$ cat src/rtl/phase_freq_detector.sv
// Tri-state digital phase/frequency detector with signed pulse-width report and lock detection.
// Define PFD_TIMEOUT_EN to force UP/DOWN back to IDLE after TIMEOUT_CYCLES with no closing edge.
module phase_freq_detector #(
   parameter int SYNC_STAGES    = 2,
   parameter int LOCK_WINDOW    = 4,
   parameter int LOCK_COUNT     = 64,
   parameter int TIMEOUT_CYCLES = 4096
) (
   input  logic               clk,
   input  logic               rst_n,
   input  logic               ref_in,
   input  logic               fb_in,
   input  logic               enable,
   output logic               up,
   output logic               down,
   output logic signed [15:0] phase_err,
   output logic               locked
);

   localparam logic [15:0] WIDTH_MAX = 16'd32767;
   localparam int GW = $clog2(LOCK_COUNT + 1);
   localparam logic [GW-1:0] GOOD_MAX = GW'(LOCK_COUNT);

   typedef enum logic [1:0] {IDLE, UP, DOWN} state_t;

   logic [SYNC_STAGES-1:0] ref_sync, fb_sync;
   logic                   ref_d, fb_d;
   logic                   ref_rise, fb_rise;

   state_t               state, state_next;
   logic [15:0]          width, width_next, width_inc;
   logic signed [15:0]   phase_err_next;
   logic [GW-1:0]        good_cnt, good_next;
   logic                 locked_next;
   logic                 compare, slip, timeout;
   logic [15:0]          cmp_width;

   // Synchronisers and history flops keep running while disabled so no stale edge fires later.
   always_ff @(posedge clk or negedge rst_n) begin
      if (!rst_n) begin
         ref_sync <= '0;
         fb_sync  <= '0;
         ref_d    <= 1'b0;
         fb_d     <= 1'b0;
      end else begin
         ref_sync <= {ref_sync[SYNC_STAGES-2:0], ref_in};
         fb_sync  <= {fb_sync[SYNC_STAGES-2:0], fb_in};
         ref_d    <= ref_sync[SYNC_STAGES-1];
         fb_d     <= fb_sync[SYNC_STAGES-1];
      end
   end

   assign ref_rise  = ref_sync[SYNC_STAGES-1] & ~ref_d;
   assign fb_rise   = fb_sync[SYNC_STAGES-1] & ~fb_d;
   assign width_inc = (width == WIDTH_MAX) ? width : width + 16'd1;

`ifdef PFD_TIMEOUT_EN
   assign timeout = (width >= 16'(TIMEOUT_CYCLES));
`else
   // Without the recovery feature the pulse persists; width simply saturates.
   logic timeout_unused;
   assign timeout_unused = (width >= 16'(TIMEOUT_CYCLES));
   assign timeout        = 1'b0;
`endif

   always_comb begin
      state_next     = state;
      width_next     = width;
      phase_err_next = phase_err;
      compare        = 1'b0;
      cmp_width      = 16'd0;
      slip           = 1'b0;
      if (enable) begin
         unique case (state)
            IDLE: begin
               if (ref_rise && fb_rise) begin
                  compare        = 1'b1;
                  phase_err_next = 16'sd0;
               end else if (ref_rise) begin
                  state_next = UP;
                  width_next = 16'd1;
               end else if (fb_rise) begin
                  state_next = DOWN;
                  width_next = 16'd1;
               end
            end
            UP: begin
               if (fb_rise) begin
                  compare        = 1'b1;
                  cmp_width      = width;
                  phase_err_next = width;
                  state_next     = ref_rise ? UP : IDLE;
                  width_next     = ref_rise ? 16'd1 : 16'd0;
               end else if (timeout) begin
                  slip           = 1'b1;
                  state_next     = IDLE;
                  width_next     = 16'd0;
                  phase_err_next = 16'sd32767;
               end else begin
                  width_next = width_inc;
                  slip       = ref_rise;
               end
            end
            DOWN: begin
               if (ref_rise) begin
                  compare        = 1'b1;
                  cmp_width      = width;
                  phase_err_next = -width;
                  state_next     = fb_rise ? DOWN : IDLE;
                  width_next     = fb_rise ? 16'd1 : 16'd0;
               end else if (timeout) begin
                  slip           = 1'b1;
                  state_next     = IDLE;
                  width_next     = 16'd0;
                  phase_err_next = -16'sd32767;
               end else begin
                  width_next = width_inc;
                  slip       = fb_rise;
               end
            end
            default: state_next = IDLE;
         endcase
      end else begin
         state_next = IDLE;
         width_next = 16'd0;
      end
   end

   // Lock bookkeeping: each completed comparison either extends the in-phase run or breaks it.
   always_comb begin
      good_next = good_cnt;
      if (!enable || slip) begin
         good_next = '0;
      end else if (compare) begin
         if (cmp_width <= 16'(LOCK_WINDOW))
            good_next = (good_cnt == GOOD_MAX) ? good_cnt : good_cnt + GW'(1);
         else
            good_next = '0;
      end
      locked_next = (good_next == GOOD_MAX);
   end

   always_ff @(posedge clk or negedge rst_n) begin
      if (!rst_n) begin
         state     <= IDLE;
         width     <= 16'd0;
         phase_err <= 16'sd0;
         good_cnt  <= '0;
         locked    <= 1'b0;
         up        <= 1'b0;
         down      <= 1'b0;
      end else begin
         state     <= state_next;
         width     <= width_next;
         phase_err <= phase_err_next;
         good_cnt  <= good_next;
         locked    <= locked_next;
         up        <= (state_next == UP);
         down      <= (state_next == DOWN);
      end
   end

endmodule

$ cat config.mk
export PLATFORM = ihp-sg13g2
export DESIGN_NAME = phase_freq_detector
export DESIGN_NICKNAME = d
export VERILOG_FILES = /design/src/rtl/phase_freq_detector.sv
export SDC_FILE = /design/constraint.sdc
export NUM_CORES = 1
export LEC_CHECK = 0
export BUFFER_PORTS_ARGS = -buffer_cell sg13g2_buf_1
export CAP_MARGIN = 20
export CORE_UTILIZATION = 50
export DETAILED_ROUTE_END_ITERATION = 8
export PLACE_DENSITY = 0.82
export SLEW_MARGIN = 10
export SYNTH_ARGS = -nofsm -noshare
export SYNTH_HDL_FRONTEND = slang
export SYNTH_SLANG_ARGS = --single-unit
$ cat constraint.sdc
create_clock -name clk -period 1.6 [get_ports clk]
set_clock_uncertainty 0.2 [all_clocks]
set_input_delay 0.24 -clock clk [delete_from_list [all_inputs] [get_ports clk]]
set_output_delay 0.24 -clock clk [all_outputs]
set_load 0.1 [all_outputs]
==> metrics.md, run 1 <==
| Metric | Value |
|---|---|
| Status | `finished, final reports clean` |
| Slowest cell on crit path | `dfrbpq_2` |
| Post-Syn Nets | `344` |
| Post-synth top area share | `0.461` |
| R2R Path Start | `down` |
| Setup TNS | `0 ns` |
| Final Util | `0.563` |
| Initial antenna violation count | `0` |
| Total chip power | `2.89 mW` |
| FF+latch count, synth | `48` |
| VDD IR max | `6.61 mV` |
| Largest delay share family, worst path | `simple AND/OR/NAND/NOR gates` |
| Crit path capture type | `flop` |
| WP data required | `1.50 ns` |
| Metal3 wire len | `4180 µm` |
| Placed cell count | `383` |
| Critical path type | `flop to flop` |
| CP peak stage delay | `0.24 ns` |
| Pint | `2.12 mW` |
| Final #Nets | `401` |
| Synth area leaders | `dfrbpq_1 46%, o21ai_1 9.1%, a21oi_1 6.4%, nand2_1 4.7%, xnor2_1 4.0%` |
| Syn_area_per_cell | `15.0 µm²` |
| Crit share post-route | `0.933` |
| Global-route wire length before repair | `15400 µm` |
| Largest net degree at the start of global routing | `9` |
| Leakage | `296 nW` |
| Clock network power share | `0.181` |
| Synthesized area | `5100 µm²` |
| Min-delay src | `ref_sync[0]` |
| Clk sinks | `48` |
| Resized cells post-CTS | `0` |
| Gr ovfl total | `0` |
| Final slew viol count | `0` |
| Yosys top cell by area | `dfrbpq_1` |
| Antenna cell count | `0` |
| GPL Wtd Cong | `0.459` |
| Comb power frac | `0.204` |
| Startpoint types | `flop` |
| TritonCTS clock tree | `done` |
| H-tree depth | `3` |
| Final setup viols | `0` |
| Layout Cells excl Fill | `401` |
| Io pins | `24` |
| Detailed placement HPWL | `7270 µm` |
| Max_cap viols | `0` |
| Hold WC Path Type | `flop to flop` |
| Die width | `136 µm` |
| Yosys warning total | `1` |
| Seq/Total Area, Yosys | `0.461` |
| First-iteration detailed-routing DRC count | `236` |
| Clock Latency Late Sink | `0.24 ns` |
| WL final | `9440 µm` |
| Layout Area Growth over Synthesis | `8.79%` |
| Worst hold margin | `0.000417 ns` |
| Commonest non-fill, non-tap cell in the layout | `buf_1` |
| Sequential Power Share | `0.615` |
| Core area | `9860 µm²` |
| Slew @ Worst Pin | `0.433 ns` |
| CP Max Fanout | `8` |
| Most frequent cells in the layout | `69 x buf_1, 51 x o21ai_1, 46 x dfrbpq_1, 36 x a21oi_1, 33 x nand2_1` |
| Critical path, cell by cell | `nor2b_1 -> a22oi_1 -> nand2b_1 -> buf_1 -> o21ai_1` |
| Hold violation count in the final report | `0` |
| GRT Total Usage | `0.0736` |
| Chip height | `136 µm` |
| Metal2 Wirelength | `4940 µm` |
| Vias | `2610` |
| Root Driver | `buf_4` |
| Port buffer count | `23` |
| Synth cell types | `35` |
| Row count | `26` |
| CP bufs+invs | `1` |
| Mapped Cells | `339` |
| Drt pass-1 iters | `4` |
| Initial Util | `0.517` |
| CP startpoint | `down` |
| Sw Pwr | `771 µW` |
| PwrDens | `521 nW/µm²` |
| Max-fanout violation count | `0` |
| Max Freq | `0.670 GHz` |
| Ratio of cells with drive above 1 in the final layout | `0.0623` |
| Sw Ratio | `0.266` |
| RSZ-0062 raised after global routing | `false` |
| Vias in the first global route | `2578` |
| Tapcell Cnt | `0` |
| CTS Buf Count | `9` |
| Worst EP arrival | `1.39 ns` |
| Clock-pin slew on the worst setup and hold paths | `0.05 ns` |
| Relative slew slack | `0.827` |
| WL Metal4 | `323 µm` |
| Fin crit period | `1.49 ns` |
| Final antenna-violating net count | `0` |
| Die area | `18500 µm²` |
| Drt drc | `0` |
| Vias per inst | `6.51` |
| CTS max path bufs | `2` |
| Avg WL per Cell | `23.6 µm` |
==> what timing repair did <==
item / CTS / global route
hold endpoints to repair: 2 / 0
endpoints found under the setup margin: 0 / 1
hold buffers: 2 / 0
setup buffers: 0 / 0
==> cells in the mapped netlist, drive strengths merged <==
cell type and n:
nor3 7, dfrbpq 48, nor2 28, nand4 12
or3 2, or4 2, and2 5, nand2 34
xor2 1, inv 21, or2 4, a21o 3
a21oi 36, nand2b 3, nor2b 5, nor4 4
xnor2 14, and3 3, nand3b 1, a221oi 1
a22oi 5, and4 5, o21ai 51, buf 24
nand3 20
==> power groups by stage <==
| stage | registers (mW) | clock network [mW] | logic [mW] |
|---|---|---|---|
| 2_1_floorplan | 2.09 | 0 | 0.189 |
| 3_3_place_gp | 1.80 | 0 | 0.578 |
| 3_5_place_dp | 1.80 | 0 | 0.587 |
| 4_1_cts | 1.78 | 0.536 | 0.591 |
| 5_1_grt | 1.79 | 0.585 | 0.626 |
| 6_report | 1.78 | 0.524 | 0.589 |
==> sequential cells by signal, summed over array words and instances, names as in the netlist <==
register,count
ref_sync,2
phase_err,16
fb_d,1
down,1
fb_sync,2
width,16
up,1
locked,1
ref_d,1
good_cnt,7
==> per-stage QoR <==
step	instance area (µm²)	setup WS [ns]
final	5550	0.107
after global placement	5330	0.164
after global routing	5550	0.00101
after detailed placement	5330	0.148
after floorplan	5100	0.105
after CTS	5550	0.104
==> per-layer routing <==
metal   global-route usage  vias up  share of wire
Metal1                   -     1328              -
Metal2               0.188     1196           0.52
Metal3               0.115       86           0.44
Metal4                   0        0          0.034
Metal5                   0        -              0
==> cell type report <==
class | count | area [µm²]
multi-input cells | 246 | 2340
flip-flops and latches | 48 | 2360
clock buffers | 16 | 181
repair buffers | 70 | 552
fillers | 530 | 4310
inverters | 21 | 116
==> kinds of logic (layout without fill, tap and decap cells) <==
group,Yosys count,after routing,synth area share
simple gates,135,135,0.241
xor+xnor,15,15,0.0427
compound gates,96,96,0.176
flops,48,48,0.461
buf+inv,45,107,0.0793
==> final timing paths <==
kind / cells after the start / to / slack, ns
min reg2reg: 0 / ref_sync[1] / 0.0004
min in group asynchronous: 1 / width[14] / 0.14
min: 0 / ref_sync[1] / 0.0004
max: 5 / phase_err[5] / 0.11
max reg2reg: 5 / phase_err[5] / 0.11
max in group asynchronous: 2 / good_cnt[3] / 0.76
Note: power is estimated with default switching activity, not from simulation.
==> inputs of run 2 (changes only) <==
--- a/config.mk
+++ b/config.mk
@@ -9,7 +9,7 @@
 export CAP_MARGIN = 20
 export CORE_UTILIZATION = 50
 export DETAILED_ROUTE_END_ITERATION = 8
-export PLACE_DENSITY = 0.82
+export PLACE_DENSITY = 0.85
 export SLEW_MARGIN = 10
 export SYNTH_ARGS = -nofsm -noshare
 export SYNTH_HDL_FRONTEND = slang
==> constraint.sdc (replaced) <==
create_clock -name clk -period 1.2 [get_ports clk]
set_clock_uncertainty 0.2 [all_clocks]
set_input_delay 0.18 -clock clk [delete_from_list [all_inputs] [get_ports clk]]
set_output_delay 0.18 -clock clk [all_outputs]
set_load 0.1 [all_outputs]
==> run 2 against run 1 <==
  * The run now ends with negative setup slack unresolved
  * Final cell count up 25%
  * Global-route usage up 1.6 points
  * Non-clock buffer count up 100
  * Maximum frequency up 3.4%
  * Count of clock-buffer cells in the layout down 1
  * Register-to-register slack worse by 0.35 ns
  * First-iteration DRC count up 51%
  * Via count up 25%
  * Wire length up 29%
  * Sequential cell count unchanged
  * Critical path type unchanged
  * Largest cell class is now multi-input combinational cells
==> metrics.md, run 2 (synthesis results as in run 1) <==
| Metric | Value |
|---|---|
| H-tree depth | `3` |
| Tapcell Cnt | `0` |
| Final setup margin | `-0.245 ns` |
| FF-to-FF End | `phase_err[13]` |
| Most frequent CP cell | `buf_2` |
| Final slew viol count | `0` |
| Largest net degree at the start of global routing | `9` |
| Sw Pwr | `1.10 mW` |
| Critical path type | `flop to flop` |
| Pint | `2.94 mW` |
| Total chip power | `4.04 mW` |
| Max-fanout violation count | `0` |
| RSZ-0062 raised after global routing | `true` |
| Clk sinks | `48` |
| Final Util | `0.692` |
| WL final | `12200 µm` |
| TritonCTS clock tree | `done` |
| Setup WS pre-CTS | `-0.178 ns` |
| Hold violation count in the final report | `0` |
| Root Driver | `buf_4` |
| Global-route wire length before repair | `19000 µm` |
| Setup TNS | `-5.78 ns` |
| Post-route design area | `6820 µm²` |
| Sequential Power Share | `0.591` |
| Startpoint types | `flop` |
| GRT Total Usage | `0.0899` |
| Final antenna-violating net count | `0` |
| Setup slack, reg-to-reg | `-0.24 ns` |
| Max_cap viols | `0` |
| Drt drc | `0` |
| Clock network power share | `0.174` |
| Clock-pin slew on the worst setup and hold paths | `0.05 ns` |
| Top Registers | `phase_err (16), width (16), good_cnt (7)` |
| Fin crit period | `1.44 ns` |
| Most frequent cells in the layout | `117 x buf_1, 51 x o21ai_1, 34 x dfrbpq_1, 34 x buf_2, 26 x a21oi_1` |
| Crit share post-route | `1.20` |
| Hold WC Path Type | `input pin to async pin` |
| CTS max path bufs | `2` |
| WL Metal4 | `1420 µm` |
| Layout Area Growth over Synthesis | `33.7%` |
| Vias | `3268` |
| Leakage | `249 nW` |
| First-iteration detailed-routing DRC count | `357` |
| Slowest cell on crit path | `or4_1` |
| Die width | `136 µm` |
| Status | `finished with violations` |
| Io pins | `24` |
| Gr ovfl total | `0` |
| Die area | `18500 µm²` |
| Commonest non-fill, non-tap cell in the layout | `buf_1` |
| Chip height | `136 µm` |
| Violated checks | `negative setup slack` |
| Drt pass-1 iters | `4` |
| R2R Path Start | `width[9]` |
| Core area | `9860 µm²` |
| Placed cell count | `449` |
| Antenna cell count | `0` |
| CP peak stage delay | `0.23 ns` |
| Slew @ Worst Pin | `0.219 ns` |
| Clock Latency Late Sink | `0.23 ns` |
| WP data required | `1.09 ns` |
| Layout Cells excl Fill | `500` |
| Final #Nets | `501` |
| PwrDens | `593 nW/µm²` |
| CTS Buf Count | `9` |
| Avg WL per Cell | `24.4 µm` |
| Detailed placement HPWL | `8050 µm` |
| Row count | `26` |
| Relative slew slack | `0.913` |
| Metal2 Wirelength | `6330 µm` |
| GPL Wtd Cong | `0.450` |
| Initial Util | `0.517` |
| CP Max Fanout | `6` |
| Crit path capture type | `flop` |
| Vias per inst | `6.54` |
| Vias in the first global route | `2959` |
| Critical path, cell by cell | `or4_1 -> nor4_2 -> buf_2 -> buf_2 -> a21oi_2 -> xnor2_1 -> o21ai_1` |
| Port buffer count | `23` |
| Comb power frac | `0.235` |
| Initial antenna violation count | `0` |
| VDD IR max | `5.82 mV` |
| Final setup viols | `40` |
| Worst hold margin | `0.0322 ns` |
| Ratio of cells with drive above 1 in the final layout | `0.240` |
| Max Freq | `0.692 GHz` |
| Placed Instance Area | `6000 µm²` |
| R2r worst-path depth | `7` |
| Worst EP arrival | `1.34 ns` |
| Sw Ratio | `0.273` |
| Metal3 wire len | `4440 µm` |
==> run 2: changes by cell type in the layout (fill, tap and decap cells not counted), moves of 4 or more <==
| cell | change |
|---|---|
| nand2_2 | +10 |
| a21oi_1 | -10 |
| nor2_1 | -4 |
| buf_4 | +5 |
| dfrbpq_2 | +12 |
| dfrbpq_1 | -12 |
| nor2_2 | +4 |
| nand2_1 | -10 |
| a21oi_2 | +10 |
| buf_1 | +48 |
| buf_8 | +14 |
| buf_2 | +29 |
==> run 2: routing by layer <==
layer,up-vias,share of wire,global-route usage
Metal1,1539,-,-
Metal2,1486,0.52,0.254
Metal3,241,0.36,0.113
Metal4,2,0.12,0.0107
Metal5,-,0.0017,0
==> run 2: layout make-up <==
type,count,area (µm²)
clock buffer,15,174
fill,403,3040
inverter,21,118
multi-input combinational,246,2500
sequential,48,2380
timing repair buffer,170,1650
==> run 2: worst max-delay path: cells and delay by family (launching register included) <==
family,cells,cell delay (ns)
xor gates and xnor gates,1,0.10
DFF,1,0.21
buffers and inverters,2,0.23
AOI/OAI and AO/OA,2,0.16
and+or+nand+nor,2,0.40
==> run 2: power groups by stage <==
stage	logic (mW)	registers (mW)	clock network, mW
2_1_floorplan	0.273	2.79	0
3_3_place_gp	0.840	2.40	0
3_5_place_dp	0.861	2.41	0
4_1_cts	0.910	2.38	0.705
5_1_grt	1.00	2.40	0.779
6_report	0.949	2.39	0.704
==> run 2: how the worst max path moves through the flow <==
stage	startpoint	end	slack [ns]	cells past startpoint
after floorplan	up	phase_err[0]	-0.22	8
after global placement	width[5]	good_cnt[3]	-0.15	6
after detailed placement	width[5]	good_cnt[2]	-0.18	6
after CTS	width[5]	phase_err[14]	-0.13	6
after global routing	width[9]	phase_err[13]	-0.31	7
final	width[9]	phase_err[13]	-0.24	7
==> run 2: repair_timing <==
item / in CTS / in global routing
resized for setup: 41 / 20
endpoints found under the hold margin: 4 / 0
setup endpoints to repair: 41 / 42
hold buffers: 4 / 0
pin swaps: 39 / 14
setup buffers: 22 / 10
==> inputs of run 3 (changes only) <==
--- a/config.mk
+++ b/config.mk
@@ -10,6 +10,7 @@
 export CORE_UTILIZATION = 50
 export DETAILED_ROUTE_END_ITERATION = 8
 export PLACE_DENSITY = 0.85
+export SETUP_SLACK_MARGIN = 0.3
 export SLEW_MARGIN = 10
 export SYNTH_ARGS = -nofsm -noshare
 export SYNTH_HDL_FRONTEND = slang
==> run 3 against run 2 <==
  * The flow still finishes with violations (negative setup slack)
  * Combinational power rose by 59%
  * Design area rose by 14%
  * Non-clock buffer count rose by 22
  * Core utilization rose by 10 points
  * Maximum frequency fell by 9.6%
  * Final cell count rose by 4.6%
==> metrics.md, run 3 (synthesis results as in run 1) <==
| Metric | Value |
|---|---|
| Status | `finished with violations` |
| Violated checks | `negative setup slack` |
| Max_cap viols | `0` |
| CTS Buf Count | `9` |
| Clk sinks | `48` |
| Hold violation count in the final report | `0` |
| Gr ovfl total | `0` |
| WL final | `20300 µm` |
| GPL Wtd Cong | `0.453` |
| Final setup margin | `-0.399 ns` |
| Slew @ Worst Pin | `0.276 ns` |
| Setup WS pre-CTS | `-0.206 ns` |
| Detailed placement HPWL | `8220 µm` |
| Final slew viol count | `0` |
| Fin crit period | `1.60 ns` |
| Commonest non-fill, non-tap cell in the layout | `buf_1` |
| Vias per inst | `7.70` |
| Leakage | `233 nW` |
| Startpoint types | `flop` |
| Die width | `136 µm` |
| Drt pass-1 iters | `5` |
| Hold WC Path Type | `flop to flop` |
| Top Registers | `phase_err (16), width (16), good_cnt (7)` |
| Tapcell Cnt | `0` |
| Max-fanout violation count | `0` |
| Initial Util | `0.517` |
| Antenna cell count | `0` |
| Metal2 Wirelength | `8190 µm` |
| Clock-pin slew on the worst setup and hold paths | `0.07 ns` |
| Row count | `26` |
| Crit share post-route | `1.33` |
| Worst EP arrival | `1.50 ns` |
| Final #Nets | `523` |
| Max Freq | `0.625 GHz` |
| Final antenna-violating net count | `0` |
| WP data required | `1.10 ns` |
| Ratio of cells with drive above 1 in the final layout | `0.312` |
| WL Metal4 | `4230 µm` |
| Metal3 wire len | `7520 µm` |
| Avg WL per Cell | `38.8 µm` |
| Io pins | `24` |
| Drt drc | `0` |
| H-tree depth | `3` |
| RSZ-0062 raised after global routing | `true` |
| CTS max path bufs | `2` |
| Placed Instance Area | `5970 µm²` |
| VDD IR max | `7.67 mV` |
| First-iteration detailed-routing DRC count | `842` |
| Largest net degree at the start of global routing | `9` |
| Post-route design area | `7810 µm²` |
| TritonCTS clock tree | `done` |
| Initial antenna violation count | `0` |
| CP Max Fanout | `8` |
| Root Driver | `buf_4` |
| Clock Latency Late Sink | `0.24 ns` |
| Vias | `4026` |
| Relative slew slack | `0.890` |
| Chip height | `136 µm` |
| Crit path capture type | `flop` |
| Die area | `18500 µm²` |
| GRT Total Usage | `0.122` |
| Core area | `9860 µm²` |
| Vias in the first global route | `3356` |
| PwrDens | `613 nW/µm²` |
| Layout Area Growth over Synthesis | `53.0%` |
| Final setup viols | `40` |
| Most frequent cells in the layout | `125 x buf_1, 51 x o21ai_1, 29 x dfrbpq_2, 27 x buf_2, 26 x nand2_1` |
| Critical path type | `flop to flop` |
| Global-route wire length before repair | `24800 µm` |
| Port buffer count | `23` |
[run 3: what timing repair did]
action | CTS | global route
hold endpoints to repair | 3 | 0
setup buffers | 25 | 29
endpoints found under the setup margin | 61 | 61
hold buffers | 3 | 0
resized for setup | 110 | 61
pin swaps | 35 | 45
[run 3: metrics by stage]
stage                     cells  TNS (ns)  power (mW)  utilization  hold WS, ns
after detailed placement    450     -3.63        3.26        0.606      -0.0137
after floorplan             339     -6.80        3.06            -      -0.0164
after global placement      450     -1.86        3.23        0.606      -0.0158
final                       523    -10.08        4.78        0.792     0.000120
after global routing        523    -11.34        4.86        0.792      0.00540
after CTS                   494     -3.09        4.37        0.726      0.00388
[run 3: final cells by class]
cell class / count / area [µm²]
multi-input cells: 246 / 2570
repair buffers: 192 / 2530
flip-flops and latches: 48 / 2400
fillers: 264 / 2050
clock buffers: 16 / 181
inverters: 21 / 122
[run 3: worst max-delay path: stages (launching register included)]
cell	delay (ns)
dfrbpq_1	0.23
nor3_1	0.26
and3_1	0.23
a21o_1	0.15
buf_4	0.13
a21oi_2	0.08
o21ai_1	0.17
[run 3: layer usage]
layer   part of all wire  GRT usage  vias up
Metal1                 -          -     1578
Metal2              0.40      0.337     1845
Metal3              0.37      0.145      553
Metal4              0.21     0.0316       50
Metal5             0.017          0        -
[run 3: final timing paths]
check	start	to	slack, ns	cells past startpoint
min in group asynchronous	rst_n	phase_err[12]	0.09	1
worst max register to register	width[11]	good_cnt[2]	-0.40	6
worst min register to register	fb_sync[0]	fb_sync[1]	0.0001	0
worst max-delay path	width[11]	good_cnt[2]	-0.40	6
max in group asynchronous	rst_n	up	0.41	3
worst min-delay path	fb_sync[0]	fb_sync[1]	0.0001	0
[run 3: power breakdown]
group	switching, mW	total (mW)	internal (mW)
Sequential	0.129	2.48	2.35
Clock	0.451	0.795	0.343
Combinational	0.824	1.51	0.683
Total	1.40	4.78	3.38
